**config.mk**
```make
export PLATFORM = ihp-sg13g2
export DESIGN_NAME = loop_nest_counter
export DESIGN_NICKNAME = d
export VERILOG_FILES = /design/src/rtl/loop_nest_counter.sv
export SDC_FILE = /design/constraint.sdc
export NUM_CORES = 1
export LEC_CHECK = 0
export ABC_AREA = 1
export BUFFER_PORTS_ARGS = -buffer_cell sg13g2_buf_2
export CORE_MARGIN = 24
export CORE_UTILIZATION = 35
export CTS_BUF_LIST = sg13g2_buf_2
export DETAILED_ROUTE_END_ITERATION = 8
export GPL_ROUTABILITY_DRIVEN = 0
export PLACE_DENSITY = 0.62
export SETUP_SLACK_MARGIN = 0.15
export SLEW_MARGIN = 20
export SYNTH_ARGS = -nofsm -noshare
export SYNTH_HDL_FRONTEND = slang
export SYNTH_SLANG_ARGS = --single-unit
```
**constraint.sdc**
```tcl
create_clock -name clk -period 1.2 [get_ports clk]
set_input_delay 0 -clock clk [delete_from_list [all_inputs] [get_ports clk]]
set_output_delay 0 -clock clk [all_outputs]
set_load 0.02 [all_outputs]
```
**src/rtl/loop_nest_counter.sv**
```systemverilog
// Chain of carry-linked loop counters driving the convolution loop nest.
// Level 0 is innermost; each level counts 0..goal and carries outward on wrap.
module loop_nest_counter #(
    parameter int W      = 8,
    parameter int LEVELS = 4,
    parameter int IW     = 16,
    parameter int WRAP   = 1
) (
    input  logic                clk,
    input  logic                rst,
    input  logic                init0,
    input  logic                cen,
    input  logic [LEVELS*W-1:0] goal,
    output logic [LEVELS*W-1:0] cnt,
    output logic [LEVELS-1:0]   co,
    output logic                last,
    output logic [IW-1:0]       idx,
    output logic                done
);

    logic [LEVELS-1:0] at;
    logic [LEVELS-1:0] adv;
    logic              hold;
    logic              adv0;
    logic [IW-1:0]     idx_reg;
    logic              done_reg;

    assign last = &at;
    assign hold = (WRAP == 0) && last;
    assign adv0 = cen & ~init0 & ~hold;

    genvar gi;
    generate
        for (gi = 0; gi < LEVELS; gi = gi + 1) begin : g_level
            logic [W-1:0] cnt_reg;

            assign at[gi] = (cnt_reg == goal[gi*W +: W]);

            // A level advances only when every inner level sits at its goal.
            if (gi == 0) begin : g_inner
                assign adv[gi] = adv0;
            end else begin : g_outer
                assign adv[gi] = adv0 & (&at[gi-1:0]);
            end

            assign co[gi] = adv[gi] & at[gi];
            assign cnt[gi*W +: W] = cnt_reg;

            always_ff @(posedge clk) begin
                if (rst || init0) begin
                    cnt_reg <= '0;
                end else if (adv[gi]) begin
                    cnt_reg <= at[gi] ? '0 : cnt_reg + W'(1);
                end
            end
        end
    endgenerate

    always_ff @(posedge clk) begin
        if (rst || init0) begin
            idx_reg <= '0;
        end else if (adv0) begin
            idx_reg <= ((WRAP != 0) && last) ? '0 : idx_reg + IW'(1);
        end
    end

    generate
        if (WRAP != 0) begin : g_done_wrap
            // One-cycle pulse marking the wrap back to all-zero.
            always_ff @(posedge clk) begin
                if (rst || init0) begin
                    done_reg <= 1'b0;
                end else begin
                    done_reg <= adv0 & last;
                end
            end
        end else begin : g_done_hold
            // Sticky once a request arrives while parked on the last state.
            always_ff @(posedge clk) begin
                if (rst || init0) begin
                    done_reg <= 1'b0;
                end else if (cen && last) begin
                    done_reg <= 1'b1;
                end
            end
        end
    endgenerate

    assign idx  = idx_reg;
    assign done = done_reg;

endmodule

```
==> reports/metrics.cfg, run 1 <==
[worst_hold_path]
hold-path-endpoint=idx[10]
number_of_cells_on_the_worst_hold_path=5
hold_start=rst
hp-class=input pin to register

[logic_synthesis]
post-synth-top-count-cell=nor2_1
ys_warn_count=1
synth-compound-area-share_pct=6.19
synth_cell_types=22
synthDominantAreaCellType=dfrbpq_1
synth_top_flop_cell=dfrbpq_1
synth_simple_gate_area_share_pct=31.4
post-synth-top-area-fraction_pct=47.9
synth_commonest_cells=nor2_1 (58), nand2_1 (55), dfrbpq_1 (49)
mappedNetlistArea_um2=5020
syn-mean-instance-area_um2=14.4
syn-instance-count=348
synth.area.mux_share_pct=0
synth_comb_area_leader=simple AND/OR/NAND/NOR gates
yosysSeqAreaShare_pct=47.9
ys_top_cells_by_area=dfrbpq_1 (48%), xnor2_1 (9.6%), nor2_1 (8.4%), nand2_1 (8.0%), nor3_1 (6.0%)
synth-seq-cells=49
synth-xor-area-share_pct=10.1

[global_routing]
grt_max_degree=9
number_of_global_route_vias_before_repair=2999
number_of_antenna_violations_at_the_first_check_in_global_routing=0
grt-ovfl-total=0
grt_first_pass_wirelength_mm=19.9
grtUsageTotal_pct=6.22

[placed_design]
placement.io_buffers=89
detailed_place_hpwl_mm=9.98
placed_area_um2=6730
placed_cells_incl_taps=546

[power]
clkPwrFrac_pct=18.8
cell_leakage_power_nw=423
irDropWorstVdd_mv=6.19
cellInternalPower_mw=2.43
power.density_nw_per_um2=370
switching_share_pct=16.5
share_comb_of_total_power_pct=6.1
seq_power_share_pct=75.1
switchingPower_mw=0.480

[detailed_routing]
ant_nets=0
top_signal_layer_used=Metal4
wl_mm=13.2
drc_errors=0
metal3RoutedLength_mm=5.04
drt_first_pass_iters=4
vias_per_cell=4.86
metal4_routed_wirelength_um=260
routedWlPerCell_um=21.8
vias=2938
drt_iter0_drc=146
metal2Wirelength_mm=7.87

[layout]
n_antenna_cell=0
nets=635
finalCoreUtilization_pct=56.2
share_of_post_route_cells_with_drive_strength_above_1_pct=41.2
multi_input_comb_area_um2=2830
fillerInstances=825
sequential_cell_area_um2=2460
stdcell_count=604
summed_area_of_non_filler_cells_in_the_final_layout_um2=7870
synthToLayoutAreaGrowth_pct=56.9
largest_register_ff_count=32

[critical_path]
setup.worst_path.end_class=register
worstSetupStartpointType=register
reg2reg_slack_ns=-0.1
reg2reg_path_depth=11
critical_path_required_ns=1.35
setup_cp_type=register to register
launching_point_of_the_worst_reg2reg_path=g_level[0].cnt_reg[1]
critical_path_arrival_ns=1.44
critical_path_peak_fanout=4
rr_endpoint=g_level[1].cnt_reg[2]

[status]
run_status=complete, but fails checks
violations=negative setup slack

[clocking]
cts-root-to-sink-buffers=2
cts.reportedPaths.clkPinSlew_ns=0.08
clock_sink_count=49
cts.root.buffer_cell=buf_2
cts_hold_buffers=0
tritoncts=built
number_of_buffers_created_by_cts=9
ctsHtreeMaxLevel=3
clk-insertion-delay-late_ns=0.28

[sta]
timing_hold_violations_final=0
worst_hold_slack_ns=0.0969
fmax_mhz=771
final-max-slew-violation-count=0
setup_repair_after_global_routing_missed_its_margin=yes
timing.max_slew.rel_slack_pct=86.1
tightest_slew_ns=0.349
timing.clock.skew_ns=0.0134
report.final.setup_viol=44
drv_fanout=0
final.setup.worst_slack_ns=-0.0971
layout_min_cycle_time_ns=1.30
min_period_over_period_pct=108

[die]
initial_utilization_pct=35.8
i_o_pin_count=90
floorplan.rows=31
design.die.area_um2=28100
dieHeight_um=168
core_area_um2=14000
taps=0
chipWidth_um=168

[job]
max_capacitance_violation_count=0

power by group through the flow:
stage          combinational [mW]  clock (mW)  sequential (mW)
2_1_floorplan              0.0798           0             2.24
3_3_place_gp                0.149           0             2.24
3_5_place_dp                0.151           0             2.24
4_1_cts                     0.170       0.564             2.19
5_1_grt                     0.198       0.629             2.18
6_report                    0.178       0.547             2.19
worst max-delay path, cell delays in order (launching register included):
cell and delay [ns]:
dfrbpq_2 0.21, xnor2_1 0.09, nand2_1 0.08, nor2_2 0.10, nand2_2 0.09, nor2_2 0.10
buf_2 0.10, buf_8 0.08, nand3_1 0.12, inv_1 0.09, nor2_2 0.04, nor3_2 0.07
layout make-up:
cell class | count | area share, %
clock buffer | 9 | 1.04
clock inverter | 7 | 0.484
inverter | 35 | 2.58
multi-input combinational | 260 | 35.9
sequential | 49 | 31.3
tie | 49 | 4.52
timing repair buffer | 195 | 24.1
stage by stage:
step / setup TNS, ns / worst slack (ns) / total power [mW]
2_1_floorplan: -3.50 / -0.226 / 2.32
3_3_place_gp: 0 / 0.000712 / 2.39
3_5_place_dp: -0.263 / -0.0452 / 2.39
4_1_cts: -1.66 / -0.0891 / 2.92
5_1_grt: -7.76 / -0.220 / 3.01
6_report: -2.64 / -0.0971 / 2.91
cell usage in the layout, fill, tap and decap left out:
master,instances
a221oi_1,2
xnor2_1,33
tiehi,49
and3_1,3
nor4_1,1
inv_1,39
nor3_2,30
nor2_2,27
a21oi_1,14
buf_4,1
and2_1,2
nor2b_1,5
inv_4,2
buf_2,103
buf_1,84
nand4_1,3
nor3_1,3
buf_8,14
inv_2,1
o21ai_1,4
nand2b_1,4
a21oi_2,13
nor2_1,35
buf_16,2
nand3_1,15
nand3b_1,2
nand2_1,41
nor2b_2,3
dfrbpq_2,35
nand2_2,18
xor2_1,2
dfrbpq_1,14
cells by family (layout without fill, tap and decap cells):
| group | after synthesis | count (layout) |
|---|---|---|
| other cells | 1 | 49 |
| simple gates | 192 | 192 |
| buf+inv | 38 | 246 |
| flops | 49 | 49 |
| compound gates | 33 | 33 |
| xor+xnor | 35 | 35 |
layer usage:
| metal | up-vias | global-route usage, % |
|---|---|---|
| Metal2 | 1259 | 16.9 |
| Metal3 | 57 | 8.88 |
| Metal1 | 1622 | - |
| Metal4 | 0 | 0 |
| Metal5 | - | 0 |
worst max path at each step:
stage                                     start  slack, ns  cells after the start                     to
after detailed placement  g_level[0].cnt_reg[0]      -0.05                     10  g_level[3].cnt_reg[0]
after CTS                 g_level[0].cnt_reg[0]      -0.09                      9                  co[2]
after global placement    g_level[0].cnt_reg[3]     0.0007                     11  g_level[2].cnt_reg[3]
after floorplan           g_level[0].cnt_reg[4]      -0.23                     10  g_level[3].cnt_reg[6]
after global routing      g_level[0].cnt_reg[5]      -0.22                     11  g_level[3].cnt_reg[5]
final                     g_level[0].cnt_reg[1]       -0.1                     11  g_level[1].cnt_reg[2]
what timing repair did:
action                                  CTS  global route
setup buffers                            33             9
endpoints found under the setup margin   54            54
gates resized for setup                  96            27
pin swaps                                27            15
Note: power is estimated with default switching activity, not from simulation.
==> inputs of run 2 (changes only) <==
PLACE_DENSITY = 0.6   (was 0.62)
clock period = 1.43 ns   (was 1.2 ns; I/O delays follow)
==> reports/metrics.cfg, run 2 (synthesis gave the netlist of run 1 again) <==
[clocking]
clock_sink_count=49
cts.root.buffer_cell=buf_2
number_of_buffers_created_by_cts=9
ctsHtreeMaxLevel=3
clk-insertion-delay-late_ns=0.27
cts.reportedPaths.clkPinSlew_ns=0.08
tritoncts=built
cts-root-to-sink-buffers=2

[global_routing]
grt_first_pass_wirelength_mm=18.1
grt-ovfl-total=0
grt_max_degree=9
grtUsageTotal_pct=5.61
number_of_antenna_violations_at_the_first_check_in_global_routing=0
number_of_global_route_vias_before_repair=2722

[sta]
report.final.setup_viol=0
tightest_slew_ns=0.252
timing.clock.skew_ns=0.00878
setup_repair_after_global_routing_missed_its_margin=yes
final-max-slew-violation-count=0
worst_hold_slack_ns=0.0936
min_period_over_period_pct=95.6
drv_fanout=0
timing_hold_violations_final=0
fmax_mhz=732
timing.max_slew.rel_slack_pct=90.0
setup_total_negative_slack_ns=0
layout_min_cycle_time_ns=1.37

[layout]
stdcell_count=570
synthToLayoutAreaGrowth_pct=49.9
share_of_post_route_cells_with_drive_strength_above_1_pct=36.8
most-common-layout-cells=buf_2 (98), buf_1 (55), tiehi (49)
layout.cells.most_common=buf_2
largest_register_ff_count=32
summed_area_of_non_filler_cells_in_the_final_layout_um2=7520
nets=601
n_antenna_cell=0

[detailed_routing]
ant_nets=0
drt_first_pass_iters=4
wl_mm=12.7
drt_iter0_drc=151
vias_per_cell=4.98
drc_errors=0
routedWlPerCell_um=22.3
vias=2839

[power]
cell_leakage_power_nw=441
overall_power_mw=2.43
irDropWorstVdd_mv=9.95
power.density_nw_per_um2=324

[critical_path]
critical_path_peak_fanout=2
crit_path_cell_trace=xnor2_1 > nand2_1 > nor2_2 > nand3_1 > buf_1 > buf_1 > buf_1 > buf_1 > buf_2 > nor2_2 > nor2_2 > nor3_2
critPathSlowestCell=dfrbpq_2
critical_path_required_ns=1.57
wp_buf_inv=5
setup.worst_path.end_class=register
setup_cp_type=register to register
timing.critical_path.slowest_cell_delay_ns=0.21
critical_path_arrival_ns=1.51
path_depth=12
worstSetupStartpointType=register
reg2reg_path_depth=12
path_delay_family=simple AND/OR/NAND/NOR gates
worst_path_most_repeated_cell=buf_1

[die]
taps=0
core_area_um2=14000
chipWidth_um=168
i_o_pin_count=90
initial_utilization_pct=35.8
dieHeight_um=168
design.die.area_um2=28100
floorplan.rows=31

[status]
run_status=completed

[placed_design]
placed_area_um2=6360
placed_cells_incl_taps=508
placement.io_buffers=89
detailed_place_hpwl_mm=9.65

[worst_hold_path]
hp-class=input pin to register
number_of_cells_on_the_worst_hold_path=4

[job]
max_capacitance_violation_count=0

==> run 2: worst register-to-register path, delay by kind of cell (launching register included) <==
kind	cells	stage delay (ns)
flops	1	0.21
simple gates	6	0.54
xor+xnor	1	0.11
buf+inv	5	0.39
==> run 2: worst paths after layout <==
path,startpoint,endpoint,slack [ns]
max,g_level[0].cnt_reg[6],g_level[1].cnt_reg[4],0.06
min,rst,done,0.09
max reg2reg,g_level[0].cnt_reg[6],g_level[1].cnt_reg[4],0.06
min reg2reg,idx[1],idx[1],0.33
==> run 2: repair_timing <==
action,CTS,global route
hold endpoints to repair,1,0
pin swaps,14,18
setup endpoints to repair,41,49
setup buffers,16,29
hold buffers,1,0
cloned,0,0
gates resized for setup,32,88
==> run 2: metal layers <==
layer | up-vias | wire, um | GRT usage [%]
Metal3 | 56 | 5190 | 8.68
Metal2 | 1230 | 7360 | 14.4
Metal5 | - | 0 | 0
Metal1 | 1553 | - | -
Metal4 | 0 | 177 | 0
==> run 2: where the power goes <==
group / internal (mW) / switching, mW / total, mW
Clock: 0.140 / 0.311 / 0.452
Sequential: 1.83 / 0.00149 / 1.84
Combinational: 0.0674 / 0.0789 / 0.146
==> run 2: area by class of cell <==
| cell class | count | area, um^2 |
|---|---|---|
| Fill cell | 828 | 6490 |
| Multi-Input combinational cell | 260 | 2710 |
| Sequential cell | 49 | 2440 |
| Timing Repair Buffer | 161 | 1690 |
| Tie cell | 49 | 356 |
| Inverter | 35 | 198 |
| Clock buffer | 9 | 81.6 |
| Clock inverter | 7 | 38.1 |
==> run 2: stage by stage <==
step | setup WS (ns) | util (%)
after global routing | -0.0825 | 53.7
after CTS | 0.0709 | 48.5
after detailed placement | -0.0164 | 45.4
final | 0.0634 | 53.7
after floorplan | 0.00257 | -
after global placement | 0.0895 | 45.4
==> inputs of run 3 (changes only) <==
CORE_UTILIZATION = 40   (was 35)
MAX_ROUTING_LAYER = Metal4   (was default)
PLACE_DENSITY = 0.66   (was 0.6)
RECOVER_POWER = 25   (was default)
==> reports/metrics.cfg, run 3 (synthesis gave the netlist of run 1 again) <==
[critical_path]
worstSetupStartpointType=register
critical_path_peak_fanout=6
crit_path_cell_trace=xnor2_1 > nand2_2 > nor2_2 > buf_1 > nand2_2 > nor2_2 > buf_2 > buf_8 > buf_1 > nand2_2 > nor2_2 > and2_1 > nor3_2
setup.worst_path.end_class=register
critical_path_required_ns=1.60
timing.critical_path.slowest_cell_delay_ns=0.21
launching_point_of_the_worst_reg2reg_path=g_level[0].cnt_reg[4]
critical_path_arrival_ns=1.57
critPathLaunch=g_level[0].cnt_reg[4]
critPathSlowestCell=dfrbpq_2
setup_cp_type=register to register

[layout]
synthToLayoutAreaGrowth_pct=51.0
largest_register_ff_count=32
share_of_post_route_cells_with_drive_strength_above_1_pct=37.9
layout.cells.most_common=buf_2
summed_area_of_non_filler_cells_in_the_final_layout_um2=7570
n_antenna_cell=0
most-common-layout-cells=buf_2 (94), buf_1 (60), tiehi (49)
nets=601
stdcell_count=570

[placed_design]
placed_cells_incl_taps=507
placement.io_buffers=89
placed_area_um2=6350
detailed_place_hpwl_mm=9.60
preCtsSetupSlack_ns=0.0518

[power]
clkPwrFrac_pct=18.7
seq_power_share_pct=75.1
share_comb_of_total_power_pct=6.2
cellInternalPower_mw=2.04
irDropWorstVdd_mv=5.71
switchingPower_mw=0.402
switching_share_pct=16.4
cell_leakage_power_nw=298
power.density_nw_per_um2=322

[die]
initial_utilization_pct=42.4
floorplan.rows=28
taps=0
design.die.area_um2=25600
core_area_um2=11800
i_o_pin_count=90
dieHeight_um=160
chipWidth_um=160

[global_routing]
grt_first_pass_wirelength_mm=19.0
grt_max_degree=9
number_of_antenna_violations_at_the_first_check_in_global_routing=0
grtUsageTotal_pct=9.03
grt-ovfl-total=0
number_of_global_route_vias_before_repair=2924

[sta]
layout_min_cycle_time_ns=1.41
timing.clock.skew_ns=0.00840
timing_hold_violations_final=0
final-max-slew-violation-count=0
final.setup.worst_slack_ns=0.0206
timing.max_slew.rel_slack_pct=92.6
setup_total_negative_slack_ns=0
fmax_mhz=710
report.final.setup_viol=0
drv_fanout=0
worst_hold_slack_ns=0.122
min_period_over_period_pct=98.6
setup_repair_after_global_routing_missed_its_margin=yes
tightest_slew_ns=0.185

[detailed_routing]
routedWlPerCell_um=22.6
drt_iter0_drc=122
ant_nets=0
vias_per_cell=5.08
drc_errors=0
wl_mm=12.9
vias=2894
drt_first_pass_iters=4

[worst_hold_path]
hp-class=input pin to register
hold_start=init0

[clocking]
ctsHtreeMaxLevel=3
clock_sink_count=49
cts.root.buffer_cell=buf_2
clk-insertion-delay-late_ns=0.28
cts.reportedPaths.clkPinSlew_ns=0.08
cts-root-to-sink-buffers=2
number_of_buffers_created_by_cts=9
tritoncts=built

[status]
run_status=completed

[job]
max_capacitance_violation_count=0

==> run 3: cell count changes in the layout (fill, tap and decap cells not counted), sizes merged <==
cell and delta:
buf -1, dlygate4sd3 +1
==> run 3: layout make-up <==
cell class              instances  area [um^2]
tie cells                      49          356
flip-flops and latches         49         2420
multi-input cells             260         2840
clock inverters                 7         38.1
repair buffers                161         1630
fillers                       679         4270
clock buffers                   9         81.6
inverters                      35          198
==> run 3: routing by layer <==
metal   share of wire [%]  track usage (%)  vias to the layer above  wire [um]
Metal3                 40             9.56                       47       5170
Metal1                  -                -                     1547          -
Metal4                2.0            0.157                        0        261
Metal5                  0                -                        -          0
Metal2                 58             17.2                     1300       7470
==> run 3: critical path, delay by kind of cell, from the launching register on <==
kind / cells / cell delay, ns
buffers and inverters: 4 / 0.35
xor gates and xnor gates: 1 / 0.11
and+or+nand+nor: 8 / 0.63
DFF: 1 / 0.21
==> run 3: final timing paths <==
kind / to / cells past startpoint / slack [ns]
max: g_level[1].cnt_reg[7] / 13 / 0.02
min: idx[10] / 5 / 0.12
max reg2reg: g_level[1].cnt_reg[7] / 13 / 0.02
min reg2reg: g_level[3].cnt_reg[4] / 2 / 0.33
==> run 3: timing repair <==
action,CTS,global route
gates resized for setup,29,116
endpoints found under the setup margin,41,41
hold buffers,2,0
setup buffers,23,22
pin swaps,14,35
hold endpoints to repair,2,0
==> run 3: through the flow <==
stage / utilization (%) / total power [mW]
final: 64.0 / 2.44
after floorplan: - / 1.94
after detailed placement: 53.6 / 2.00
after global routing: 64.0 / 2.53
after global placement: 53.6 / 2.00
after CTS: 57.5 / 2.43
==> run 3: power by group through the flow <==
stage | sequential (mW) | combinational (mW) | clock [mW]
final | 1.83 | 0.151 | 0.456
after global routing | 1.83 | 0.168 | 0.532
after CTS | 1.83 | 0.129 | 0.473
after detailed placement | 1.88 | 0.122 | 0
after global placement | 1.88 | 0.120 | 0
after floorplan | 1.88 | 0.0641 | 0
